==> src/rtl/tft_frame_pkg.sv <==
// tft_frame_pkg: frame geometry and RGB565 pixel layout shared by the frame writer and TFT scan controller
package tft_frame_pkg;
   localparam int IMG_W = 800;
   localparam int IMG_H = 480;
   localparam int PIX_TOTAL = IMG_W * IMG_H;
   localparam int ADDR_W = 19;
   localparam int R_MSB = 15;
   localparam int R_LSB = 11;
   localparam int G_MSB = 10;
   localparam int G_LSB = 5;
   localparam int B_MSB = 4;
   localparam int B_LSB = 0;
   typedef struct packed {
      logic [R_MSB-R_LSB:0] r;
      logic [G_MSB-G_LSB:0] g;
      logic [B_MSB-B_LSB:0] b;
   } rgb565_t;
   typedef enum logic {S_HI, S_LO} wr_state_e;
endpackage

==> src/rtl/byte_gap_timer.sv <==
// byte_gap_timer: idle-gap counter; tc pulses as the count steps onto TIMEOUT-1 unless cleared that cycle
module byte_gap_timer
   import tft_frame_pkg::*;
#(
   parameter int TIMEOUT = 33000
) (
   input  logic clk_33M,
   input  logic rst_n,
   input  logic clr,
   input  logic en,
   output logic tc
);
   localparam int CW = $clog2(TIMEOUT + 1);
   logic [CW-1:0] cnt;
   assign tc = en && !clr && cnt == CW'(TIMEOUT - 2);
   always_ff @(posedge clk_33M or negedge rst_n)
      if (!rst_n) cnt <= '0;
      else if (clr) cnt <= '0;
      else if (en && cnt != CW'(TIMEOUT)) cnt <= cnt + CW'(1);
endmodule

==> src/rtl/uart_frame_writer.sv <==
// uart_frame_writer: packs UART byte pairs into RGB565 pixels and writes them in raster order to frame RAM
module uart_frame_writer
   import tft_frame_pkg::*;
#(
   parameter int IMG_W   = tft_frame_pkg::IMG_W,
   parameter int IMG_H   = tft_frame_pkg::IMG_H,
   parameter int ADDR_W  = tft_frame_pkg::ADDR_W,
   parameter int TIMEOUT = 33000
) (
   input  logic              clk_33M,
   input  logic              rst_n,
   input  logic [7:0]        rx_data,
   input  logic              rx_done,
   output logic              wr_en,
   output logic [ADDR_W-1:0] wr_addr,
   output logic [15:0]       wr_data,
   output logic              busy,
   output logic              frame_done,
   output logic              timeout_err
);
   localparam logic [ADDR_W-1:0] LAST = ADDR_W'(IMG_W * IMG_H - 1);
   wr_state_e state, state_n;
   logic [7:0] hi;
   logic [ADDR_W-1:0] addr;
   logic tc, wr, last;
   byte_gap_timer #(.TIMEOUT(TIMEOUT)) u_gap (
      .clk_33M (clk_33M),
      .rst_n   (rst_n),
      .clr     (rx_done),
      .en      (busy & ~rx_done),
      .tc      (tc)
   );
   always_ff @(posedge clk_33M or negedge rst_n)
      if (!rst_n) state <= S_HI;
      else state <= state_n;
   always_comb begin
      state_n = tc ? S_HI : rx_done ? (state == S_HI ? S_LO : S_HI) : state;
      wr = rx_done && state == S_LO;
      last = wr && addr == LAST;
   end
   // a timeout and a byte never coincide: the timer is gated off by rx_done
   always_ff @(posedge clk_33M or negedge rst_n)
      if (!rst_n) begin
         hi <= '0;
         addr <= '0;
         busy <= 1'b0;
         wr_en <= 1'b0;
         wr_addr <= '0;
         wr_data <= '0;
         frame_done <= 1'b0;
         timeout_err <= 1'b0;
      end else begin
         wr_en <= wr;
         frame_done <= last;
         timeout_err <= tc;
         if (rx_done && state == S_HI) hi <= rx_data;
         if (wr) begin
            wr_addr <= addr;
            wr_data <= {hi, rx_data};
         end
         addr <= (tc || last) ? '0 : wr ? addr + ADDR_W'(1) : addr;
         busy <= (tc || last) ? 1'b0 : rx_done ? 1'b1 : busy;
      end
endmodule

==> config.mk <==
export PLATFORM = ihp-sg13g2
export DESIGN_NAME = uart_frame_writer
export DESIGN_NICKNAME = d
export VERILOG_FILES = /design/src/rtl/tft_frame_pkg.sv /design/src/rtl/byte_gap_timer.sv /design/src/rtl/uart_frame_writer.sv
export SDC_FILE = /design/constraint.sdc
export NUM_CORES = 1
export LEC_CHECK = 0
export ABC_AREA = 1
export BUFFER_PORTS_ARGS = -buffer_cell sg13g2_buf_2
export CAP_MARGIN = 20
export CORE_ASPECT_RATIO = 1.2
export CORE_MARGIN = 17
export CORE_UTILIZATION = 61
export DETAILED_ROUTE_END_ITERATION = 10
export PLACE_DENSITY = 0.95
export RECOVER_POWER = 25
export SLEW_MARGIN = 20
export SYNTH_ARGS = -nofsm -noshare
export SYNTH_HDL_FRONTEND = slang
export SYNTH_SLANG_ARGS = --single-unit
==> constraint.sdc <==
create_clock -name clk_33M -period 1.9 [get_ports clk_33M]
set_input_delay 0.285 -clock clk_33M [delete_from_list [all_inputs] [get_ports clk_33M]]
set_output_delay 0.285 -clock clk_33M [all_outputs]
set_load 0.03 [all_outputs]
Yosys cells after proc, flatten, opt, wreduce, memory -nomap -nowiden

Cells that the tools add are included.

Register bits after elaboration: 83
Output and inout bits: 39
Word-level logic and storage cells: 39

Add/sub/neg operators: 2
Equal/unequal tests: 3
Multiplexer cells: 9
Bitwise operators: 3
Reductions and logical operators: 12

Operators by type and width:

| kind                  | number |
|---|---|
| $mux 19               | 2 |
| $mux 16               | 2 |
| $add 19x1->19 const B | 1 |
| $eq 19x19->1 const B  | 1 |
| $add 16x1->16 const B | 1 |
| $eq 16x16->1 const B  | 1 |
| $ne 16x16->1 const B  | 1 |
| $reduce_bool 2->1     | 4 |
| $logic_and 1x1->1     | 6 |
| $mux 1                | 5 |
| $not 1->1             | 2 |
| $and 1x1->1           | 1 |
| $logic_not 1->1       | 1 |
| $logic_or 1x1->1      | 1 |

Depth between registers and ports, before layout

Gate-level depths: netlist of run 1.

Word-level depth: 6
Mapped depth: 12
Mapped depth without buffers: 12

Hierarchy

A second synthesis of run 1 with hierarchy kept.

Cells, all modules: 382
Area total of the unflattened synthesis: 6573.6 sq um

Modules (own cells, without submodules):

| module            | instances | cells each | area each (sq um) | seq. area each (sq um) |
|---|---|---|---|---|
| uart_frame_writer | 1         | 274        | 5044.0            | 3282.2 |
| byte_gap_timer    | 1         | 108        | 1529.5            | 783.8 |

Worst setup path before layout of run 1

Ideal clock, no wire load.

Kind: input port to flip-flop
Start point: input rx_done
End point: register addr[11]
Library setup time: 127 ps
Arrival time: 992 ps
Data required time: 1773 ps
Path slack: 781 ps
Stages: 9
Buffers on the path: 1
Cells stage by stage: inv_1 -> nand2_1 -> nor3_1 -> nand2_1 -> inv_1 -> nor2_2 -> inv_1 -> buf_8 -> nor3_1

Cells in the longest elaborated chain, start to end: 6
Elaborated cells between the ends (all ways): 10

RTL lines:

| what                                                | line                    | text |
|---|---|---|
| start: declaration                                  | uart_frame_writer.sv:13 | `input logic rx_done,` |
| $not 1->1                                           | uart_frame_writer.sv:30 | `.en (busy & ~rx_done),` |
| $and 1x1->1                                         | uart_frame_writer.sv:30 |  |
| $logic_and 1x1->1 (*) (2 in series)                 | byte_gap_timer.sv:15    | `assign tc = en && !clr && cnt == CW'(TIMEOUT - 2);` |
| named net tc                                        | uart_frame_writer.sv:25 | `logic tc, wr, last;` |
| $logic_or 1x1->1 (*)                                | uart_frame_writer.sv:61 | `addr <= (tc \|\| last) ? '0 : wr ? addr + ADDR_W'(1) : addr;` |
| $mux 19 / $reduce_bool 2->1 (equally long branches) | --                      |  |
| end signal: assignment                              | uart_frame_writer.sv:61 |  |
| end: declaration                                    | uart_frame_writer.sv:24 | `logic [ADDR_W-1:0] addr;` |

The timed path passes the listed nets; every way through them passes the cells marked *.
A chain may end at the register's enable or synchronous reset.

Final worst setup path of run 1

Start point: register addr[0]
End point: register addr[12]

Cells in the longest elaborated chain, start to end: 4
Elaborated cells between the ends (all ways): 7

RTL lines:

| what                                                | line                    | text |
|---|---|---|
| $eq 19x19->1 (*)                                    | uart_frame_writer.sv:39 | `last = wr && addr == LAST;` |
| $logic_and 1x1->1 (*)                               | uart_frame_writer.sv:39 |  |
| named net last                                      | uart_frame_writer.sv:25 |  |
| $logic_or 1x1->1 (*)                                | uart_frame_writer.sv:61 |  |
| $mux 19 / $reduce_bool 2->1 (equally long branches) | --                      |  |

The timed path passes the listed nets; every way through them passes the cells marked *. The select of a mux whose other input is x is not followed.

==> results.md, run 1 <==
- Simple-gate share of the synthesized area: 0.205
- First-pass GRT wire length: 18000 microns
- DR iter-0 viols: 218
- Worst-Skew Late Latency: 340 ps
- Cells on Worst Hold Path: 2
- Class of the most critical setup path: reg2reg
- Max-fanout violation count: 1
- Status: finished with violations
- Initial Utilization: 0.635
- Avg Cell Area, Syn: 18.0 sq um
- Switching part of the total power: 0.207
- HP Class: in2reg
- Share of cells above drive strength 1: 0.176
- Metal3 wire len: 3990 microns
- Critical Path Start Type: register
- Number of routed nets with antenna violations: 0
- Max-cap viol count: 0
- Max incr delay on CP: 210 ps
- Post-synthesis mux area share: 0.0449
- CTS buffer count: 17
- Register area share after synthesis: 0.624
- Setup repair bufs after CTS: 0
- CTS Buffer Depth: 2
- Minimum clock period: 1480 ps
- Worst min-delay path endpoint: u_gap.cnt[6]
- Mapped Cells: 362
- GPL Wtd Cong: 0.458
- Sw power: 0.946 mW
- GR Overflow Total: 0
- Row cnt: 29
- Final Hold Viols: 0
- Worst clock skew: 7.53 ps
- Share of power burned in registers: 0.622
- Critical path buffer and inverter count: 4
- Synth area leader: dfrbpq_1
- Die Span Y: 147 microns
- Metal4 WL: 522 microns
- # fillers: 423
- Max IR drop VDD: 10300 uV
- Slowest cell on crit path: dfrbpq_1
- Synth top area share: 0.624
- DRC errors left: 0
- Power Dens Cells: 605 mW/mm^2
- Chip width: 128 microns
- Clk pwr share: 0.242
- R2r setup slk: 420 ps
- XOR/XNOR share of the synthesized area: 0
- DP HPWL: 8570 microns
- CTS root buf: buf_4
- Pint: 3.62 mW
- IO Port Bufs: 49
- RR Startpoint: addr[0]
- Arr. time, crit path: 1690 ps
- I/O pins: 50
- Primary FF master, synth: dfrbpq_1
- First drt pass iteration count: 4
- Compound-Gate Fraction of Synth Area: 0.0733
- LEAKAGE: 222 nW
- Tot Pwr: 4.56 mW
- TritonCTS clock tree: done
- Flops & latches, synth: 83
- Resized cells post-CTS: 0
- Syn Nets: 373
- Most frequent cell after synthesis: dfrbpq_1
- Hold Crit Start: rx_done
- Commonest cells in the synthesized netlist: dfrbpq_1, nand2_1, inv_1
- Top delay family on crit path: simple AND/OR/NAND/NOR gates
- Avg Vias per Cell: 6.21
- # setup viols final: 0
- Fmax: 0.676 GHz
- Tapcells: 0
- Total GRT Usage: 0.0859
- DR WL/cell: 23.8 microns
- Nature of the critical path endpoint: register
- Final Cycle Share: 0.778
- Worst Setup Slack, final: 422 ps
- Failing checks: fanout limit
- Worst path cell trace: nand3_1, nor3_2, inv_1, nor2_2, nand2_1, inv_2, nor2_2, inv_1, buf_1, nor3_1
- Metal2 wire length: 6460 microns
- Number of antenna violations at the first check in global routing: 0
- RSZ-0062 raised after global routing: no
- Synth Cell Area: 0.00651 sq mm
- Worst-path fanout max: 8
- Largest net degree at the start of global routing: 17
- Via Count: 2863
- Ant. Diodes: 0
- Largest family of logic cells by synthesized area: simple AND/OR/NAND/NOR gates
- Rel. slew slack: 0.901
- Area Growth Syn to Fin: 15.9%
- Final net count: 461
- CORE AREA: 0.0103 sq mm
- Setup TNS: 0 ps
- Die footprint: 0.0189 sq mm
- Worst reg2reg path depth: 10
- Vias in the first global route: 2776
- Htree depth: 4
- Logic pwr share: 0.135
- Hold_buf cts: 0
- Post-synthesis cell type count: 24
- Actual slew at the worst max-slew pin: 247 ps
- Worst reg2reg path endpoint: addr[12]
- Max-slew violations: 0
- WP data required: 2110 ps
- Top post-synthesis cells by area: dfrbpq_1, nand2_1, o21ai_1, mux2_1, nor2_1
- Worst-path clk slew: 30 ps
- Final wirelength: 11000 microns
- Ys Warns: 1
- Dpl ws: 344 ps
- # clock sinks: 83
==> flip-flops by register name, indices dropped and copies added (netlist names) <==
name         cells
frame_done       1
timeout_err      1
wr_en            1
hi               8
busy             1
wr_addr         19
addr            19
u_gap.cnt       16
state            1
wr_data         16
==> layer usage <==
layer / global-route usage / share of wire / vias up
Metal5: 0 / 0.00055 / -
Metal3: 0.113 / 0.36 / 99
Metal2: 0.237 / 0.59 / 1311
Metal4: 0.00705 / 0.048 / 2
Metal1: - / - / 1451
==> logic make-up after synthesis <==
kind of cell | count (synthesis)
buffers and inverters | 56
DFF | 83
muxes | 16
and+or+nand+nor | 157
AOI/OAI and AO/OA | 50
==> how the worst max path moves through the flow <==
stage / from / to / depth (start not counted)
5_1_grt: addr[1] / addr[11] / 10
3_3_place_gp: rx_done / wr_data[5] / 9
6_report: addr[0] / addr[12] / 10
3_5_place_dp: rx_done / wr_data[4] / 9
4_1_cts: addr[1] / addr[12] / 10
2_1_floorplan: rx_done / addr[11] / 9
==> power groups by stage <==
| stage | logic [mW] | clock network [mW] | registers [mW] |
|---|---|---|---|
| 2_1_floorplan | 0.219 | 0 | 3.00 |
| 3_3_place_gp | 0.601 | 0 | 2.85 |
| 3_5_place_dp | 0.620 | 0 | 2.87 |
| 4_1_cts | 0.627 | 1.12 | 2.84 |
| 5_1_grt | 0.668 | 1.20 | 2.87 |
| 6_report | 0.618 | 1.11 | 2.84 |
==> cell type report <==
class | count | area, sq um | area share
Clock buffer | 17 | 392 | 0.0519
Sequential cell | 83 | 4070 | 0.539
Clock inverter | 13 | 70.8 | 0.00938
Inverter | 47 | 259 | 0.0344
Timing Repair Buffer | 78 | 653 | 0.0866
Multi-Input combinational cell | 223 | 2100 | 0.279
==> cell usage in the layout, fill, tap and decap left out, drive strengths merged <==
cell and instances:
nor3 23, inv 60, nand4 10, a221oi 3, nor4 1, nor2 39, dfrbpq 83, nor2b 10
nand2b 6, mux2 16, and3 2, nand2 61, a21oi 9, buf 95, nand3 5, a21o 2
o21ai 36
==> metrics by stage <==
step / hold slack, ps / cells / area [sq um] / utilization
floorplan: 264 / 362 / 6510 / -
global placement: 276 / 431 / 7090 / 0.691
detailed placement: 280 / 431 / 7090 / 0.691
CTS: 99.0 / 461 / 7550 / 0.736
global route: 91.8 / 461 / 7550 / 0.735
finish: 116 / 461 / 7550 / 0.735
No activity file was read; power rests on OpenSTA's default activity.
==> run 2: changes to the inputs <==
Settings changed: ABC_AREA 1 to 0, CORE_UTILIZATION 61 to 57, PLACE_DENSITY 0.95 to 0.94.
Clock period 1.9 ns to 1.4 ns, I/O delays scaled along.
==> run 2 against run 1 <==
Net effect: the flow still finishes with violations (fanout limit); register-to-register slack lost 300 ps; cell count shrank 12%; wire length grew 1.2%; sequential share of layout area shrank 0.97 points; core utilization shrank 4.3 points; cell area grew 1.8%; worst setup slack lost 300 ps; synthesized cell count shrank 16%.
==> results.md, run 2 <==
- DR iter-0 viols: 115 (was 218)
- Ys Warns: 1 (unchanged)
- Worst Setup Slack, final: 123 ps (was 422 ps)
- CTS Buffer Depth: 2 (unchanged)
- Worst-path clk slew: 30 ps (about the same)
- Synth top area share: 0.613 (was 0.624)
- Top post-synthesis cells by area: dfrbpq_1, mux2_1, xnor2_1, xor2_1, nor2_1 (was dfrbpq_1, nand2_1, o21ai_1, mux2_1, nor2_1)
- Avg Cell Area, Syn: 21.9 sq um (was 18.0 sq um)
- Worst path cell trace: nand4_1, buf_1, nor3_2, buf_1, xnor2_1, and2_1 (was nand3_1, nor3_2, inv_1, nor2_2, nand2_1, inv_2, nor2_2, inv_1, buf_1, nor3_1)
- Setup TNS: 0 ps (unchanged)
- Max-fanout violation count: 1 (unchanged)
- Die footprint: 0.0202 sq mm (was 0.0189 sq mm)
- Actual slew at the worst max-slew pin: 257 ps (was 247 ps)
- GPL Wtd Cong: 0.459 (was 0.458)
- Critical Path Most Common Cell: buf_1
- First-pass GRT wire length: 18000 microns (about the same)
- IO Port Bufs: 49 (unchanged)
- DR WL/cell: 27.3 microns (was 23.8 microns)
- Most frequent cells in the layout: dfrbpq_1, buf_2, mux2_1, buf_1, nor2_1 (was dfrbpq_1, inv_1, nand2_1, buf_2, nor2_1)
- Mapped Cells: 303 (was 362)
- Pint: 5.43 mW (was 3.62 mW)
- Flops & latches, synth: 83 (unchanged)
- Failing checks: fanout limit (unchanged)
- Fmax: 0.783 GHz (was 0.676 GHz)
- Register area share after synthesis: 0.613 (was 0.624)
- Critical Path Start Type: register (unchanged)
- Largest regs: addr (19), wr_addr (19) (unchanged)
- Max incr delay on CP: 240 ps (was 210 ps)
- RR Startpoint: addr[3] (was addr[0])
- Synth area leader: dfrbpq_1 (unchanged)
- CTS buffer count: 17 (unchanged)
- Final Cycle Share: 0.912 (was 0.778)
- Crit path to: addr[8] (was addr[12])
- Number of antenna violations at the first check in global routing: 0 (unchanged)
- Critical path launch point: addr[3] (was addr[0])
- CTS root buf: buf_4 (unchanged)
- Power Dens Cells: 901 mW/mm^2 (was 605 mW/mm^2)
- Critical path buffer and inverter count: 2 (was 4)
- Arr. time, crit path: 1490 ps (was 1690 ps)
- Minimum clock period: 1280 ps (was 1480 ps)
- Logic pwr share: 0.182 (was 0.135)
- I/O pins: 50 (unchanged)
- First drt pass iteration count: 4 (unchanged)
- Synth Cell Area: 0.00663 sq mm (was 0.00651 sq mm)
- Avg Vias per Cell: 6.53 (was 6.21)
- Switching part of the total power: 0.217 (was 0.207)
- RSZ-0062 raised after global routing: no (unchanged)
- Sw power: 1.50 mW (was 0.946 mW)
- Core Util, Final: 0.692 (was 0.735)
- TritonCTS clock tree: done (unchanged)
- CORE AREA: 0.0111 sq mm (was 0.0103 sq mm)
- Largest net degree at the start of global routing: 17 (unchanged)
- R2r setup slk: 120 ps (was 420 ps)
- Slowest cell on crit path: dfrbpq_1 (unchanged)
- Nature of the critical path endpoint: register (unchanged)
- Max-cap viol count: 0 (unchanged)
- Simple-gate share of the synthesized area: 0.159 (was 0.205)
- LEAKAGE: 267 nW (was 222 nW)
- Max-slew violations: 0 (unchanged)
- Worst reg2reg path depth: 6 (was 10)
- Class of the most critical setup path: reg2reg (unchanged)
- Ant. Diodes: 0 (unchanged)
- Total GRT Usage: 0.0796 (was 0.0859)
- Post-synthesis cell type count: 29 (was 24)
- Hold_buf cts: 0 (unchanged)
- # clock sinks: 83 (unchanged)
- Worst-Skew Late Latency: 340 ps (about the same)
- Worst path depth: 6 (was 10)
- Worst clock skew: 8.46 ps (was 7.53 ps)
- Htree depth: 4 (unchanged)
- Compound-Gate Fraction of Synth Area: 0.0320 (was 0.0733)
- HP Class: in2reg (unchanged)
- Initial Utilization: 0.597 (was 0.635)
- Max IR drop VDD: 5790 uV (was 10300 uV)
- Area Growth Syn to Fin: 15.8% (was 15.9%)
- DP HPWL: 8150 microns (was 8570 microns)
- Worst-path fanout max: 7 (was 8)
- WP data required: 1620 ps (was 2110 ps)
- Worst reg2reg path endpoint: addr[8] (was addr[12])
- Final net count: 407 (was 461)
- GR Overflow Total: 0 (unchanged)
- Die Span Y: 152 microns (was 147 microns)
- Via Count: 2657 (was 2863)
- Share of power burned in registers: 0.601 (was 0.622)
- Vias in the first global route: 2700 (was 2776)
- Final Hold Viols: 0 (unchanged)
- Final wirelength: 11100 microns (was 11000 microns)
- Largest family of logic cells by synthesized area: simple AND/OR/NAND/NOR gates (unchanged)
- Primary FF master, synth: dfrbpq_1 (unchanged)
- Tapcells: 0 (unchanged)
- DRC errors left: 0 (unchanged)
- # setup viols final: 0 (unchanged)
- Rel. slew slack: 0.897 (was 0.901)
- Top delay family on crit path: simple AND/OR/NAND/NOR gates (unchanged)
- Dpl ws: 133 ps (was 344 ps)
- Syn Nets: 314 (was 373)
- Commonest cells in the synthesized netlist: dfrbpq_1, mux2_1, nor2_1 (was dfrbpq_1, nand2_1, inv_1)
- Status: finished with violations (unchanged)
- Row cnt: 30 (was 29)
- Post-synthesis mux area share: 0.109 (was 0.0449)
- Resized cells post-CTS: 0 (unchanged)
- Share of cells above drive strength 1: 0.165 (was 0.176)
- XOR/XNOR share of the synthesized area: 0.0591 (was 0)
- Most frequent cell after synthesis: dfrbpq_1 (unchanged)
- Clk pwr share: 0.217 (was 0.242)
- Most common library cell in the layout ignoring fill and taps: dfrbpq_1 (unchanged)
- Number of routed nets with antenna violations: 0 (unchanged)
- Tot Pwr: 6.93 mW (was 4.56 mW)
- Chip width: 132 microns (was 128 microns)
## run 2: cell types whose count changed after synthesis, moves of 13 or more
cell / previous run / this run
nor2_1: 37 / 22
xnor2_1: 0 / 14
inv_1: 45 / 7
nand2_1: 57 / 13
and2_1: 0 / 15
xor2_1: 0 / 13
mux2_1: 15 / 40
o21ai_1: 36 / 10
## run 2: area by class of cell
class | instances | area (sq um)
sequential | 83 | 4070
clock inverter | 13 | 70.8
fill | 482 | 3420
clock buffer | 17 | 392
inverter | 7 | 38.1
multi-input combinational | 198 | 2380
timing repair buffer | 89 | 735
## run 2: worst min-delay path by stage
stage | cells after the start | slack, ps | start | to
CTS | 2 | 60 | rx_data[0] | hi[0]
floorplan | 1 | 300 | hi[7] | hi[7]
global route | 2 | 50 | rx_data[4] | hi[4]
detailed placement | 2 | 280 | wr_addr[8] | wr_addr[8]
global placement | 2 | 270 | wr_addr[15] | wr_addr[15]
finish | 2 | 70 | rx_data[0] | hi[0]
## run 2: what timing repair did
| item | CTS | global route |
|---|---|---|
| setup buffers | 0 | 1 |
| hold endpoints to repair | 0 | 0 |
| endpoints found under the setup margin | 0 | 1 |
## run 2: cell families (layout without fill, tap and decap cells)
family | after synthesis | count (layout)
flip-flops | 83 | 83
AND/OR/NAND/NOR | 111 | 111
AO/OA/AOI/OAI | 20 | 20
multiplexers | 40 | 40
XOR/XNOR | 27 | 27
buffers and inverters | 22 | 126
## run 2: per-stage QoR
step	cells	hold slack (ps)	instance area [sq um]
2_1_floorplan	303	299	6630
3_3_place_gp	374	273	7200
3_5_place_dp	376	277	7220
4_1_cts	406	63.0	7680
5_1_grt	407	54.9	7680
6_report	407	74.8	7680
## run 2: routing by layer
| layer | up-vias | routed length (microns) | track usage |
|---|---|---|---|
| Metal5 | - | 0 | 0 |
| Metal3 | 77 | 4240 | 0.107 |
| Metal2 | 1245 | 6410 | 0.220 |
| Metal4 | 2 | 456 | 0.00572 |
| Metal1 | 1333 | - | - |
## run 2: power groups by stage
stage / Clock [mW] / Combinational [mW] / Sequential (mW)
2_1_floorplan: 0 / 0.545 / 4.44
3_3_place_gp: 0 / 1.23 / 4.17
3_5_place_dp: 0 / 1.26 / 4.19
4_1_cts: 1.52 / 1.28 / 4.17
5_1_grt: 1.63 / 1.35 / 4.21
6_report: 1.50 / 1.26 / 4.16
==> run 3: changes to the inputs <==
Settings changed: CORE_ASPECT_RATIO 1.2 to unset, GPL_TIMING_DRIVEN set to 0.
==> run 3 against run 2 <==
Net effect: wire length is 2.3% higher; cell area is 1.3% higher; critical path depth grew 1; sequential power barely moved; power is 0.68% higher; first-iteration DRC count increased to 2.6 times the previous value; global-route usage increased by 0.12 points; sequential share of layout area is 0.56 points lower; combinational power up 3%; via count shrank 2.2%; the run still ends with fanout limit unresolved.
==> results.md, run 3 (synthesis results as in run 2) <==
- Tot Pwr: 6.97 mW (was 6.93 mW)
- Max IR drop VDD: 7920 uV (was 5790 uV)
- WP data required: 1620 ps (about the same)
- Actual slew at the worst max-slew pin: 251 ps (was 257 ps)
- Htree depth: 4 (unchanged)
- Final wirelength: 11400 microns (was 11100 microns)
- First drt pass iteration count: 4 (unchanged)
- Most common library cell in the layout ignoring fill and taps: dfrbpq_1 (unchanged)
- Max-fanout violation count: 1 (unchanged)
- Tapcells: 0 (unchanged)
- GPL Wtd Cong: 0.452 (was 0.459)
- Worst-Skew Late Latency: 330 ps (was 340 ps)
- Avg Vias per Cell: 6.29 (was 6.53)
- Vias in the first global route: 2729 (was 2700)
- # clock sinks: 83 (unchanged)
- Max incr delay on CP: 250 ps (was 240 ps)
- Hold_buf cts: 0 (unchanged)
- Worst path cell trace: and4_1, and4_1, buf_1, a22oi_1, buf_4, buf_2, and2_1 (was nand4_1, buf_1, nor3_2, buf_1, xnor2_1, and2_1)
- Number of antenna violations at the first check in global routing: 0 (unchanged)
- Die footprint: 0.0201 sq mm (was 0.0202 sq mm)
- Worst clock skew: 3.94 ps (was 8.46 ps)
- Final Cycle Share: 0.943 (was 0.912)
- Area Growth Syn to Fin: 17.4% (was 15.8%)
- Power Dens Cells: 895 mW/mm^2 (was 901 mW/mm^2)
- LEAKAGE: 283 nW (was 267 nW)
- GR Overflow Total: 0 (unchanged)
- Initial Utilization: 0.583 (was 0.597)
- Core Util, Final: 0.684 (was 0.692)
- Arr. time, crit path: 1540 ps (was 1490 ps)
- Share of cells above drive strength 1: 0.199 (was 0.165)
- # setup viols final: 0 (unchanged)
- Max-slew violations: 0 (unchanged)
- DR WL/cell: 27.5 microns (was 27.3 microns)
- Minimum clock period: 1320 ps (was 1280 ps)
- Final Hold Viols: 0 (unchanged)
- HP Class: in2reg (unchanged)
- Status: finished with violations (unchanged)
- Dpl ws: -241 ps (was 133 ps)
- Number of routed nets with antenna violations: 0 (unchanged)
- Nature of the critical path endpoint: register (unchanged)
- Worst-path fanout max: 8 (was 7)
- Critical Path Most Common Cell: and4_1 (was buf_1)
- Failing checks: fanout limit (unchanged)
- Critical path buffer and inverter count: 3 (was 2)
- Max-cap viol count: 0 (unchanged)
- Worst Setup Slack, final: 80.4 ps (was 123 ps)
- Largest net degree at the start of global routing: 17 (unchanged)
- TritonCTS clock tree: done (unchanged)
- Ant. Diodes: 0 (unchanged)
- Most frequent cells in the layout: dfrbpq_1, buf_2, mux2_1, buf_1, nor2_1 (unchanged)
- Die Span Y: 142 microns (was 152 microns)
- Rel. slew slack: 0.900 (was 0.897)
- Row cnt: 28 (was 30)
- Top delay family on crit path: simple AND/OR/NAND/NOR gates (unchanged)
- DP HPWL: 8290 microns (was 8150 microns)
- CTS buffer count: 17 (unchanged)
- CORE AREA: 0.0114 sq mm (was 0.0111 sq mm)
- Slowest cell on crit path: dfrbpq_1 (unchanged)
- Critical Path Start Type: register (unchanged)
- DRC errors left: 0 (unchanged)
- Fmax: 0.758 GHz (was 0.783 GHz)
- First-pass GRT wire length: 18000 microns (about the same)
- Class of the most critical setup path: reg2reg (unchanged)
- I/O pins: 50 (unchanged)
- DR iter-0 viols: 294 (was 115)
- CTS Buffer Depth: 2 (unchanged)
- CTS root buf: buf_4 (unchanged)
- Largest regs: addr (19), wr_addr (19) (unchanged)
- Final net count: 413 (was 407)
- IO Port Bufs: 48 (was 49)
- Worst-path clk slew: 30 ps (about the same)
- Total GRT Usage: 0.0809 (was 0.0796)
- Via Count: 2598 (was 2657)
- Chip width: 142 microns (was 132 microns)
[run 3: cell count changes in the layout (fill, tap and decap cells not counted), sizes merged]
cell / previous run / this run
buf: 106 / 112
[run 3: cell type report]
type	instances	area [sq um]
flip-flops and latches	83	4080
fillers	477	3590
multi-input cells	198	2390
repair buffers	80	677
clock buffers	17	392
plain buffers	15	147
clock inverters	13	70.8
inverters	7	38.1
[run 3: repair_timing]
item	in CTS	in global routing
setup buffers	3	5
gates resized for setup	1	11
pin swaps	4	3
endpoints found under the setup margin	16	23
[run 3: layer usage]
| metal | track usage | routed length, microns |
|---|---|---|
| Metal5 | 0 | 0 |
| Metal3 | 0.108 | 4420 |
| Metal4 | 0 | 442 |
| Metal2 | 0.230 | 6500 |
[run 3: where the power goes]
group | switching (mW) | internal, mW | total [mW]
sequential | 0.223 | 3.95 | 4.18
combinational | 0.681 | 0.623 | 1.30
clock | 0.605 | 0.889 | 1.49
[run 3: stage by stage]
step	cells	area (sq um)	hold slack (ps)	setup TNS, ps
5_1_grt	413	7790	43.3	-1.05
3_3_place_gp	351	7070	276	-2080
4_1_cts	408	7730	58.4	0
6_report	413	7790	75.5	0
3_5_place_dp	375	7240	281	-1990
2_1_floorplan	303	6630	299	0
[run 3: path summary, 6_finish.rpt]
path / from / end / slack (ps) / cells past startpoint
max in group asynchronous: rst_n / wr_data[4] / 620 / 4
min reg2reg: wr_addr[6] / wr_addr[6] / 290 / 2
max reg2reg: addr[9] / addr[4] / 80 / 7
max: addr[9] / addr[4] / 80 / 7
min: rx_data[6] / hi[6] / 80 / 2
min in group asynchronous: rst_n / wr_data[15] / 230 / 2
